[src/rtl/bcd_scan_display.sv]
`default_nettype none
// ============================================================================
//  Module      : bcd_scan_display
//  Description : Iterative double-dabble binary-to-BCD converter driving a
//                multiplexed 4-digit common-anode 7-segment display.
//  Revision    : 1.0  initial release
// ============================================================================
module bcd_scan_display #(
    parameter int REFRESH_DIV = 100000,
    parameter int BLANK_LZ    = 1
) (
    input  logic       clk,
    input  logic       rst_n,
    input  logic [9:0] value,
    output logic [3:0] an,
    output logic [6:0] seg,
    output logic       dp,
    output logic       busy
);

    localparam int CNT_W = (REFRESH_DIV > 2) ? $clog2(REFRESH_DIV) : 1;
    localparam logic [CNT_W-1:0] c_refresh_last = CNT_W'(REFRESH_DIV - 1);

    typedef enum logic [1:0] {
        S_IDLE  = 2'd0,
        S_SHIFT = 2'd1,
        S_DONE  = 2'd2
    } state_t;

    state_t      r_state, w_state_next;
    logic [9:0]  r_last_value, w_last_next;
    logic [9:0]  r_shift, w_shift_next;
    logic [15:0] r_scratch, w_scratch_next;
    logic [3:0]  r_bit_cnt, w_bit_cnt_next;
    logic [15:0] r_digits, w_digits_next;
    logic        r_busy, w_busy_next;
    logic [15:0] w_adj;

    logic [CNT_W-1:0] r_refresh_cnt;
    logic [1:0]       r_scan_idx;
    logic [3:0]       r_an;
    logic [6:0]       r_seg;
    logic [3:0]       w_digit;
    logic             w_blank;
    logic [6:0]       w_seg_code;

    // Add-3 correction on every BCD nibble before the shift
    for (genvar i = 0; i < 4; i++) begin : g_adj
        assign w_adj[4*i +: 4] = (r_scratch[4*i +: 4] >= 4'd5) ?
                                 r_scratch[4*i +: 4] + 4'd3 : r_scratch[4*i +: 4];
    end

    always_ff @(posedge clk or negedge rst_n) begin
        if (!rst_n) begin
            r_state      <= S_IDLE;
            r_last_value <= '0;
            r_shift      <= '0;
            r_scratch    <= '0;
            r_bit_cnt    <= '0;
            r_digits     <= '0;
            r_busy       <= 1'b0;
        end else begin
            r_state      <= w_state_next;
            r_last_value <= w_last_next;
            r_shift      <= w_shift_next;
            r_scratch    <= w_scratch_next;
            r_bit_cnt    <= w_bit_cnt_next;
            r_digits     <= w_digits_next;
            r_busy       <= w_busy_next;
        end
    end

    always_comb begin
        w_state_next   = r_state;
        w_last_next    = r_last_value;
        w_shift_next   = r_shift;
        w_scratch_next = r_scratch;
        w_bit_cnt_next = r_bit_cnt;
        w_digits_next  = r_digits;
        w_busy_next    = r_busy;
        case (r_state)
            S_IDLE: begin
                if (value != r_last_value) begin
                    w_shift_next   = value;
                    w_last_next    = value;
                    w_scratch_next = '0;
                    w_bit_cnt_next = '0;
                    w_busy_next    = 1'b1;
                    w_state_next   = S_SHIFT;
                end
            end
            S_SHIFT: begin
                {w_scratch_next, w_shift_next} = {w_adj[14:0], r_shift, 1'b0};
                w_bit_cnt_next = r_bit_cnt + 4'd1;
                if (r_bit_cnt == 4'd9) begin
                    w_state_next = S_DONE;
                end
            end
            S_DONE: begin
                // Digits only ever change here, so the display never shows a partial result
                w_digits_next = r_scratch;
                w_busy_next   = 1'b0;
                w_state_next  = S_IDLE;
            end
            default: begin
                w_state_next = S_IDLE;
            end
        endcase
    end

    always_comb begin
        w_digit = r_digits[3:0];
        w_blank = 1'b0;
        case (r_scan_idx)
            2'd0: begin
                w_digit = r_digits[3:0];
                w_blank = 1'b0;
            end
            2'd1: begin
                w_digit = r_digits[7:4];
                w_blank = (BLANK_LZ != 0) && (r_digits[15:4] == 12'd0);
            end
            2'd2: begin
                w_digit = r_digits[11:8];
                w_blank = (BLANK_LZ != 0) && (r_digits[15:8] == 8'd0);
            end
            default: begin
                w_digit = r_digits[15:12];
                w_blank = (BLANK_LZ != 0) && (r_digits[15:12] == 4'd0);
            end
        endcase
    end

    always_comb begin
        w_seg_code = 7'b1111111;
        case (w_digit)
            4'd0: w_seg_code = 7'b1000000;
            4'd1: w_seg_code = 7'b1111001;
            4'd2: w_seg_code = 7'b0100100;
            4'd3: w_seg_code = 7'b0110000;
            4'd4: w_seg_code = 7'b0011001;
            4'd5: w_seg_code = 7'b0010010;
            4'd6: w_seg_code = 7'b0000010;
            4'd7: w_seg_code = 7'b1111000;
            4'd8: w_seg_code = 7'b0000000;
            4'd9: w_seg_code = 7'b0010000;
            default: w_seg_code = 7'b1111111;
        endcase
    end

    always_ff @(posedge clk or negedge rst_n) begin
        if (!rst_n) begin
            r_refresh_cnt <= '0;
            r_scan_idx    <= '0;
            r_an          <= 4'b1111;
            r_seg         <= 7'b1111111;
        end else begin
            if (r_refresh_cnt == c_refresh_last) begin
                r_refresh_cnt <= '0;
                r_scan_idx    <= r_scan_idx + 2'd1;
            end else begin
                r_refresh_cnt <= r_refresh_cnt + 1'b1;
            end
            r_an  <= w_blank ? 4'b1111 : ~(4'b0001 << r_scan_idx);
            r_seg <= w_blank ? 7'b1111111 : w_seg_code;
        end
    end

    assign an   = r_an;
    assign seg  = r_seg;
    assign dp   = 1'b1;
    assign busy = r_busy;

endmodule
`default_nettype wire

[config.mk]
export PLATFORM = asap7
export DESIGN_NAME = bcd_scan_display
export DESIGN_NICKNAME = d
export VERILOG_FILES = /design/src/rtl/bcd_scan_display.sv
export SDC_FILE = /design/constraint.sdc
export NUM_CORES = 1
export LEC_CHECK = 0
export BUFFER_PORTS_ARGS = -buffer_cell BUFx2_ASAP7_75t_R
export CORE_UTILIZATION = 48
export CORNER = BC
export DETAILED_ROUTE_END_ITERATION = 16
export PLACE_DENSITY = 0.74
export SYNTH_ARGS = -nofsm -noshare
export SYNTH_HDL_FRONTEND = slang
export SYNTH_SLANG_ARGS = --single-unit
[constraint.sdc]
# times in ps, capacitances in fF
create_clock -name clk -period 526 [get_ports clk]
set_input_delay 52.6 -clock clk [delete_from_list [all_inputs] [get_ports clk]]
set_output_delay 52.6 -clock clk [all_outputs]
set_load 10 [all_outputs]
==> results of run 1 <==
==> cells in the final DEF, fill, tap and decap left out, types with 12 or more instances in the layout <==
cell / synthesis / routed
TIEHIx1_ASAP7_75t_R: 1 / 90
DFFASRHQNx1_ASAP7_75t_R: 89 / 89
NAND2x1_ASAP7_75t_R: 47 / 47
INVx1_ASAP7_75t_R: 40 / 40
OA21x2_ASAP7_75t_R: 32 / 32
AO21x1_ASAP7_75t_R: 28 / 28
BUFx2_ASAP7_75t_R: 26 / 25
XOR2x2_ASAP7_75t_R: 21 / 21
OR3x1_ASAP7_75t_R: 18 / 18
NOR2x1_ASAP7_75t_R: 16 / 16
AND3x1_ASAP7_75t_R: 16 / 16
OAI21x1_ASAP7_75t_R: 13 / 13
AND2x2_ASAP7_75t_R: 12 / 12
==> state kept, by name, indices dropped and copies added (netlist names) <==
register / flops
an: 4
busy: 1
r_bit_cnt: 4
r_digits: 16
r_last_value: 10
r_refresh_cnt: 17
r_scan_idx: 2
r_scratch: 16
r_shift: 10
r_state: 2
seg: 7
==> path summary, 6_finish.rpt <==
| kind | cells past startpoint | endpoint | slack, ps | start |
|---|---|---|---|---|
| max | 5 | r_bit_cnt[3]$_DFFE_PN0P_ | 232 | r_state[0]$_DFFE_PN0P_ |
| min in group asynchronous | 1 | r_digits[14]$_DFFE_PN0P_ | 32 | rst_n |
| max reg2reg | 5 | r_bit_cnt[3]$_DFFE_PN0P_ | 232 | r_state[0]$_DFFE_PN0P_ |
| max in group asynchronous | 2 | r_shift[4]$_DFFE_PN0P_ | 399 | rst_n |
| min | 3 | r_shift[0]$_DFFE_PN0P_ | 19 | value[0] |
| min reg2reg | 1 | busy$_DFFE_PN0P_ | 39 | busy$_DFFE_PN0P_ |
==> report_power, final <==
part / switching, mW / internal, mW / total, mW
clock: 0.0822 / 0.0849 / 0.167
combinational: 0.253 / 0.267 / 0.520
sequential: 0.0996 / 0.354 / 0.453
==> cell type report <==
cell class	instances	area, sq um	share of cell area [%]
well taps	86	2.51	3.33
clock buffers	15	1.82	2.42
repair buffers	24	1.76	2.34
inverters	40	1.75	2.32
multi-input cells	281	29.7	39.5
tie cells	90	3.94	5.23
clock inverters	1	0.0729	0.0968
flip-flops and latches	89	33.7	44.8
==> worst max-delay path: stages (launching register included) <==
cell and delay (ps):
DFFASRHQNx1_ASAP7_75t_R 69, INVx1_ASAP7_75t_R 40, NAND2x1_ASAP7_75t_R 99, OR4x1_ASAP7_75t_R 33
AND3x1_ASAP7_75t_R 19, AO21x1_ASAP7_75t_R 12
==> kinds of logic after synthesis <==
| group | after synthesis | synth area share, % |
|---|---|---|
| DFF | 89 | 50.2 |
| buffers and inverters | 66 | 5.43 |
| AOI/OAI and AO/OA | 115 | 19.1 |
| other | 1 | 0.0651 |
| xor gates and xnor gates | 26 | 6.21 |
| adders and majority gates | 1 | 0.195 |
| and+or+nand+nor | 139 | 18.8 |
==> layer usage <==
layer	routed length (um)	up-vias	share of wire, %	global-route usage, %
M4	94	26	8.5	1.92
M6	0	0	0	0
M7	0	-	0	0
M2	395	2400	36	16.4
M3	588	194	53	15.4
M5	25	0	2.3	2.50
M1	-	1588	-	-
==> through the flow <==
| step | instance area, sq um | hold slack (ps) | setup WS (ps) |
|---|---|---|---|
| 6_report | 75.3 | 19.4 | 232 |
| 3_5_place_dp | 73.4 | 38.5 | 245 |
| 3_3_place_gp | 73.4 | 38.2 | 251 |
| 2_1_floorplan | 71.0 | 26.8 | 300 |
| 5_1_grt | 75.3 | 16.5 | 225 |
| 4_1_cts | 75.3 | 18.2 | 240 |
==> summary by stage, run 1 <==
Synthesis
The number of synthesized register bits is 89. The netlist area before placement is 67.2 sq um. The cell type with the highest aggregate area in the netlist is DFFASRHQNx1_ASAP7_75t_R. The number of synthesis warnings is 1.

The mean cell area of the mapped netlist is 0.154 sq um. The count of unique library cells instantiated by Yosys is 31. The most used flip-flop cell after synthesis is DFFASRHQNx1_ASAP7_75t_R. Sorting the synthesized cells by area gives the leading types as DFFASRHQNx1_ASAP7_75t_R, NAND2x1_ASAP7_75t_R, XOR2x2_ASAP7_75t_R.

Ranked by instance count, the synthesized netlist is headed by DFFASRHQNx1_ASAP7_75t_R, NAND2x1_ASAP7_75t_R, INVx1_ASAP7_75t_R. The cell count after synthesis is 437. The fraction of post-synthesis cell area in the top cell type by area is 50.2%. Sequential cells were found to cover 50.2% of the synthesized design area. The share of synthesized registers carrying an async set or reset is 100%. The most frequent cell after synthesis is DFFASRHQNx1_ASAP7_75t_R.

Clock network
The number of sinks driven by the clock tree is 89. The number of hold buffers added after CTS was 0. Post-CTS repair changed the size of 0 cells. The total clock buffers created by CTS is 9. After clock tree synthesis, the clock-pin slew on the worst setup and hold paths is 19 ps. In this run the clock root is driven by a BUFx4_ASAP7_75t_R. The TritonCTS clock tree is built. No sink is reached through more buffers than the 2 on the longest clock path. Once the clock tree was built, the setup fixing pass inserted 0 buffers. The number of H-tree levels is 3.

The latest clock arrival within the worst-skew pair is 48 ps.

Timing
Setup total negative slack on the finished layout was measured at 0 ps. The number of failing setup endpoints in the final timing report is 0. The maximum clock frequency is 3.40 GHz. The number of pins with negative max-slew slack in the final report came to 0.

Of the available clock period, the critical path in the final layout requires 55.9%. Measured against its own limit, the worst slew margin works out to 37.1%. At the pin with the least slew margin, the transition time is 201 ps.

The clock tree skew after final layout is 3.15 ps. Setup repair after global routing left no endpoint under its margin. The clock period minus final worst setup slack is 294 ps. The number of failing hold endpoints at the final stage is 0.

Global routing
The total global routing overflow is 0. The largest net degree at the start of global routing is 51. The number of global-route vias before repair is 3883. The wire length of the first global-routing pass is 1840 um. Global routing consumed, over all layers together, 7.41% of the routing resources.

Drt
The number of iterations in the first detailed-routing pass is 4. For this block, the routed nets add up to 1100 um of wire. The mean number of vias per cell is 6.72. The number of DRC violations after detailed routing is 0.

The number of vias after detailed routing is 4208. The post-detailed-route wirelength per cell is 1.76 um. The count of antenna-violating nets left after detailed routing is 0. The first routing iteration left 107 violations.

Worst setup path
The kind of capture point of the worst setup path is a flop. STA classifies the critical path startpoint as a flop. Data on the critical path is required at its endpoint by 560 ps. The kind of critical path is reg2reg. For the worst setup path, the data arrival time is 328 ps. Of all nets on the critical path, the largest fanout is 30.

Floorplan
The chip height is 13.8 um. The floorplan step defined a die boundary enclosing 191 sq um. The cell row count is 43. The number of top-level pins is 25.

The initial cell density of the core is 49.1%. The width of the chip is 13.8 um. The total core area is 137 sq um.

Final layout
Cells with a size suffix above 1 make up 26.3% of the layout. The antenna cell count is 0. The layout-stage area growth over the synthesis result is 12.2%. The final net count is 547. Measured on the finished design, the core utilization comes to 55.1%. Counting the fill cells in the layout gives 689. The final standard cell count with taps included and fillers excluded is 626.

Place
The count of buffers added on input and output ports is 23. The number of cells after detailed placement is 610. Detailed placement finished with a half-perimeter wire length of 782 um. The routability-driven placement congestion ratio is 0.552.

Run status
The run finished with clean final reports.

Flow run
The max-cap violation count is 0.

Min path
The path class of the tightest hold or removal check is in2reg.

Power and ir drop
The reported leakage power is 35.2 nW. The power density over the cells is 15100 nW/um^2. The total power of the final layout is 1.14 mW.

VDD sags by at most 0.00340 V.
Note: power is estimated with default switching activity, not from simulation.
==> inputs of run 2 (changes only) <==
==> constraint.sdc (replaced) <==
# times in ps, capacitances in fF
create_clock -name clk -period 278 [get_ports clk]
set_input_delay 27.8 -clock clk [delete_from_list [all_inputs] [get_ports clk]]
set_output_delay 27.8 -clock clk [all_outputs]
set_load 10 [all_outputs]
==> summary by stage, run 2 (synthesis gave the netlist of run 1 again) <==
Timing
The maximum clock frequency is 4.22 GHz (+24%). The sum of negative setup slack is 0 ps (unchanged). The number of pins with negative max-slew slack in the final report is 0 (unchanged). The relative slew slack came to 55.6% (+19 points).

The transition time of the tightest slew-check pin is 142 ps (-59.4 ps). The number of failing setup endpoints in the final timing report is 0 (unchanged). The clock period minus final worst setup slack is 237 ps (-57.0 ps). Setup repair after global routing left no endpoint under its margin. The number of failing hold endpoints at the final stage is 0 (unchanged). The clock tree skew after final layout is 3.88 ps (+0.727 ps). The final cycle utilization of the critical path came to 85.3% (+29 points).

Floorplan
The number of top-level pins is 25 (unchanged). The initial cell density of the core is 49.1% (unchanged). The area of the die is 191 sq um (unchanged).

The cell row count is 43 (unchanged). The width of the chip is 13.8 um (unchanged). The chip height was 13.8 um (unchanged). The total core area was 137 sq um (unchanged).

Drt
The post-detailed-route wirelength per cell came to 1.67 um (-5.0%). The number of vias after detailed routing was 4229 (+0.50%). The number of DRC violations after detailed routing is 0 (unchanged). The total wire length is 1080 um (-2.5%). The initial DRC count is 87 (-19%). The mean number of vias per cell is 6.59 (-2.0%). The count of antenna-violating nets left after detailed routing is 0 (unchanged). The number of iterations in the first detailed-routing pass is 4 (unchanged).

Global routing
The largest net degree at the start of global routing is 54 (+5.9%). The total global routing overflow was 0 (unchanged). The number of global-route vias before repair is 4080 (+5.1%). The global router's overall resource usage came to 7.25% (-0.16 points). The wire length of the first global-routing pass came to 1840 um (-0.33%).

Worst setup path
The worst setup path is launched from a flop. The arrival time of data at the critical path endpoint was 274 ps (-55 ps). The kind of capture point of the worst setup path is a flop. The critical path data required time came to 314 ps (-246 ps). The worst-path maximum fanout is 5 (-83%). The kind of critical path is reg2reg.

Power and ir drop
The reported leakage power is 36.5 nW (+3.8%). The maximum vdd drop was 0.00597 V (+76%). The power density over the cells is 28200 nW/um^2 (+86%). The total power of the final layout is 2.16 mW (+90%).

Final layout
r_refresh_cnt holds more flip-flops than any other register. The filler cell count in the final layout is 702 (+1.9%). Leaving out fill and tap cells, the most frequent cells in the layout are TIEHIx1_ASAP7_75t_R, DFFASRHQNx1_ASAP7_75t_R, NAND2x1_ASAP7_75t_R. The combined flip-flop and latch cell area is 33.7 sq um (unchanged).

Relative to the synthesized area, the layout overhead comes to 14.2%. The antenna cell count came to 0 (unchanged). The largest registers in the layout are r_refresh_cnt x17, r_digits x16, r_scratch x16.

The final net count was 563 (+2.9%). The flip-flop count of the largest register, all copies and words added was 17 (unchanged). The ratio of cells with drive above 1 in the final layout is 28.4% (+2.1 points).

Leaving out fill and tap cells, the most frequent cell in the layout is TIEHIx1_ASAP7_75t_R. The area taken by multi-input logic gates is 29.7 sq um (unchanged).

Flow run
The max-cap violation count was 0 (unchanged).

Clock network
The number of sinks driven by the clock tree is 89 (unchanged). The latest clock arrival within the worst-skew pair is 49 ps (about the same). In this run the clock root is driven by a BUFx4_ASAP7_75t_R. The clock-pin slew on the worst setup and hold paths is 19 ps (about the same). The TritonCTS clock tree is built.

The number of H-tree levels came to 3 (unchanged). The total clock buffers created by CTS is 9 (unchanged). The post-CTS setup buffer count came to 0 (unchanged). The maximum clock insertion buffer count is 2 (unchanged).

Place
The routability-driven placement congestion ratio was 0.530 (-4.0%). The number of buffers inserted by port buffering came to 23 (unchanged). The detailed placer's ending HPWL is 760 um (-2.8%).

Min path
The classification of the worst-slack hold path is in2async.

Run status
The run finished with clean final reports.
## run 2: cell count changes in the layout (fill, tap and decap cells not counted)
cell and change:
BUFx2_ASAP7_75t_R +9, BUFx3_ASAP7_75t_R +4, BUFx6f_ASAP7_75t_R +2, BUFx8_ASAP7_75t_R -2, INVx4_ASAP7_75t_R +2, BUFx12_ASAP7_75t_R +1
## run 2: final timing paths
check                                      startpoint  cells after the start                     endpoint  slack, ps
min in group clk                             value[0]                      4       r_shift[0]$_DFFE_PN0P_          6
setup / recovery           r_refresh_cnt[0]$_DFF_PN0_                      5  r_refresh_cnt[15]$_DFF_PN0_         41
hold / removal                                  rst_n                      1    r_scratch[14]$_DFFE_PN0P_        0.6
setup reg to reg           r_refresh_cnt[0]$_DFF_PN0_                      5  r_refresh_cnt[15]$_DFF_PN0_         41
hold reg to reg                r_shift[9]$_DFFE_PN0P_                      1     r_scratch[0]$_DFFE_PN0P_         38
max in group asynchronous                       rst_n                      2  r_refresh_cnt[12]$_DFF_PN0_        185
## run 2: per-layer routing
layer	track usage, %	vias to the layer above	wire [um]
M7	0	-	0
M6	0	0	0
M5	2.69	0	28
M4	1.67	21	76
M3	15.5	206	573
M2	15.5	2382	396
M1	-	1620	-
## run 2: repair_timing
| action | CTS | global route |
|---|---|---|
| endpoints found under the hold margin | 11 | 0 |
| hold buffers | 10 | 0 |
| resized for setup | 0 | 0 |
## run 2: critical path, cell delays in order, from the launching register on
cell	delay, ps
DFFASRHQNx1_ASAP7_75t_R	56
OR5x1_ASAP7_75t_R	49
OR3x2_ASAP7_75t_R	35
OR5x1_ASAP7_75t_R	42
XOR2x2_ASAP7_75t_R	29
AND2x4_ASAP7_75t_R	13
## run 2: area by class of cell
cell class / instances / share of cell area (%)
inverter: 40 / 2.28
multi-input combinational: 281 / 38.8
sequential: 89 / 44.0
clock inverter: 3 / 0.323
tap: 86 / 3.27
clock buffer: 13 / 2.13
timing repair buffer: 40 / 4.09
tie: 90 / 5.13
## run 2: power breakdown
part / switching [mW] / internal [mW]
sequential: 0.178 / 0.669
clock: 0.165 / 0.153
combinational: 0.484 / 0.513
## run 2: metrics by stage
step                instances  setup slack (ps)  cell area, sq um  utilization [%]  hold WS (ps)
floorplan                 526              51.7              71.0                -          2.01
global placement          616              46.8              74.1             54.2          38.3
detailed placement        616              42.8              74.1             54.2          38.5
CTS                       642              40.3              76.7             56.1          2.91
global route              642              35.0              76.7             56.1          2.56
finish                    642              40.9              76.7             56.1         0.624
==> inputs of run 3 (changes only) <==
--- a/config.mk
+++ b/config.mk
@@ -9,6 +9,7 @@
 export CORE_UTILIZATION = 48
 export CORNER = BC
 export DETAILED_ROUTE_END_ITERATION = 16
+export MAX_ROUTING_LAYER = M5
 export PLACE_DENSITY = 0.74
 export SYNTH_ARGS = -nofsm -noshare
 export SYNTH_HDL_FRONTEND = slang
==> summary by stage, run 3 (synthesis gave the netlist of run 1 again) <==
Run status
The run finished, with violations left. The checks that failed: negative hold slack.

Timing
The post-layout worst setup margin is 39.6 ps (-1.28 ps). The relative slew slack is 56.4% (+0.79 points). The maximum clock frequency is 4.20 GHz (-0.54%). The final cycle utilization of the critical path is 85.7% (+0.46 points). The transition time of the tightest slew-check pin is 139 ps (-2.52 ps).

The clock period minus final worst setup slack was 238 ps (+1.28 ps). The number of failing setup endpoints in the final timing report is 0 (unchanged). Setup repair after global routing left no endpoint under its margin. The number of failing hold endpoints at the final stage was 1 (+1). The clock tree skew after final layout was 3.53 ps (-0.346 ps).

The sum of negative setup slack is 0 ps (unchanged). The hold slack is -0.183 ps (-0.807 ps). The number of pins with negative max-slew slack in the final report is 0 (unchanged).

Worst setup path
The critical path startpoint is r_refresh_cnt[0]$_DFF_PN0_. The flop-to-flop setup slack came to 40 ps (about the same). The kind of critical path is reg2reg.

The capturing instance or port of the critical path is r_refresh_cnt[15]$_DFF_PN0_. The number of cells on the worst reg-to-reg path is 5 (unchanged). The worst-path maximum fanout came to 5 (unchanged). The kind of capture point of the worst setup path is a flop.

The library cell appearing most often on the critical path is OR5x1_ASAP7_75t_R. The worst register-to-register path ends at r_refresh_cnt[15]$_DFF_PN0_. For this design, the slowest cell found on the critical path is DFFASRHQNx1_ASAP7_75t_R.

The arrival time of data at the critical path endpoint is 274 ps (about the same). The critical path data required time is 313 ps (about the same). Walking the worst path, the cells encountered are OR5x1, OR3x2, OR5x1, XOR2x2, AND2x4. STA classifies the critical path startpoint as a flop. The delay of the slowest cell on the worst path came to 56 ps (about the same). The worst flop-to-flop path startpoint is r_refresh_cnt[0]$_DFF_PN0_.

Drt
The number of vias after detailed routing was 4198 (-0.73%). The initial DRC count is 103 (+18%). The M2 wire length came to 396 um (unchanged). The post-detailed-route wirelength per cell is 1.63 um (-2.7%).

The count of antenna-violating nets left after detailed routing came to 0 (unchanged). The total wire length is 1050 um (-2.7%). The total length of routed M3 wires is 554 um (-3.3%). The number of iterations in the first detailed-routing pass is 4 (unchanged).

The mean number of vias per cell is 6.54 (-0.73%). The number of DRC violations after detailed routing is 0 (unchanged). The M4 wire length is 73 um (-3.9%).

Clock network
The clock-pin slew on the worst setup and hold paths is 19 ps (about the same). The total clock buffers created by CTS is 9 (unchanged). TritonCTS built the clock tree.

The latest clock arrival within the worst-skew pair is 48 ps (about the same). The cell sitting at the root of the clock tree is a BUFx4_ASAP7_75t_R. The number of sinks driven by the clock tree was 89 (unchanged).

The maximum clock insertion buffer count is 2 (unchanged). The number of H-tree levels is 3 (unchanged).

Final layout
The library cell used most frequently in the layout, excluding fill and tap cells, is TIEHIx1_ASAP7_75t_R. The flip-flop count of the largest register, all copies and words added is 17 (unchanged). The filler cell count in the final layout is 709 (+1.0%).

The ratio of cells with drive above 1 in the final layout came to 28.4% (unchanged). The final standard cell area without fillers is 76.7 sq um (about the same). The layout-stage area growth over the synthesis result is 14.2% (about the same). In the final layout, the registers with the most flip-flops are r_refresh_cnt x17, r_digits x16, r_scratch x16. The antenna cell count is 0 (unchanged).

The final standard cell count with taps included and fillers excluded is 642 (unchanged). r_refresh_cnt holds more flip-flops than any other register. The combined flip-flop and latch cell area is 33.7 sq um (unchanged). The final net count is 563 (unchanged). The share of the core filled with cells is 56.1% (about the same). The area taken by multi-input logic gates came to 29.7 sq um (unchanged).

In the layout the commonest cells are TIEHIx1_ASAP7_75t_R, DFFASRHQNx1_ASAP7_75t_R, NAND2x1_ASAP7_75t_R.

Power and ir drop
The reported leakage power was 36.6 nW (+0.16%). The maximum vdd drop came to 0.00585 V (-1.9%). The power density over the cells is 28200 nW/um^2 (+0.19%).

Place
The placement-stage cell area is 74.1 sq um (unchanged). The routability-driven placement congestion ratio is 0.585 (+10%). The number of cells after detailed placement is 616 (unchanged). The detailed placer's ending HPWL is 761 um (+0.11%).

The pre-CTS setup slack is 42.2 ps (-0.647 ps). The number of buffers inserted by port buffering is 23 (unchanged).

Min path
The classification of the worst-slack hold path is in2async.

Global routing
The largest net degree at the start of global routing is 54 (unchanged). The number of global-route vias before repair is 4038 (-1.0%). The total global routing overflow was 0 (unchanged).

The global router's overall resource usage was 9.29% (+2.0 points). The wire length of the first global-routing pass is 1820 um (-0.98%).

Floorplan
The width of the chip was 13.8 um (unchanged). The initial cell density of the core is 49.1% (unchanged). The cell row count is 43 (unchanged). The area of the die came to 191 sq um (unchanged). The number of top-level pins is 25 (unchanged). The total core area is 137 sq um (unchanged). The chip height was 13.8 um (unchanged).

Flow run
The max-cap violation count is 0 (unchanged).
-- run 3: how the worst min path moves through the flow --
stage	start	end	slack, ps	cells after the start
6_report	rst_n	r_scratch[14]$_DFFE_PN0P_	-0.2	1
2_1_floorplan	rst_n	an[0]$_DFF_PN1_	2	0
4_1_cts	rst_n	r_scratch[13]$_DFFE_PN0P_	3	1
5_1_grt	rst_n	r_scratch[15]$_DFFE_PN0P_	3	1
3_5_place_dp	busy$_DFFE_PN0P_	busy$_DFFE_PN0P_	39	1
3_3_place_gp	busy$_DFFE_PN0P_	busy$_DFFE_PN0P_	38	1
-- run 3: power by group --
group	switching, mW	internal, mW	total (mW)
clock network	0.163	0.160	0.324
logic	0.484	0.513	0.996
registers	0.178	0.669	0.847
-- run 3: critical path, delay by kind of cell (launching register included) --
family	cells	cell delay, ps
flip-flops	1	56
XOR/XNOR	1	29
AND/OR/NAND/NOR	4	140
-- run 3: repair_timing --
item	in CTS	in global routing
setup buffers	0	0
hold buffers	10	0
hold endpoints to repair	11	0
gates resized for setup	0	0
-- run 3: per-layer routing --
layer,vias up,track usage [%],part of all wire [%]
M7,-,-,0
M1,1620,-,-
M3,182,15.2,53
M5,0,2.34,2.1
M4,25,1.73,7.0
M6,0,-,0
M2,2371,15.5,38
-- run 3: stage by stage --
stage,power [mW],hold slack (ps)
floorplan,1.75,2.01
global placement,1.83,38.3
detailed placement,1.85,38.5
CTS,2.17,2.68
global route,2.24,2.76
finish,2.17,-0.183
-- run 3: cell type report --
type	instances	share of cell area (%)
clock inverters	3	0.304
well taps	86	3.27
repair buffers	40	4.09
inverters	40	2.28
flip-flops and latches	89	44.0
multi-input cells	281	38.7
tie cells	90	5.13
clock buffers	13	2.20
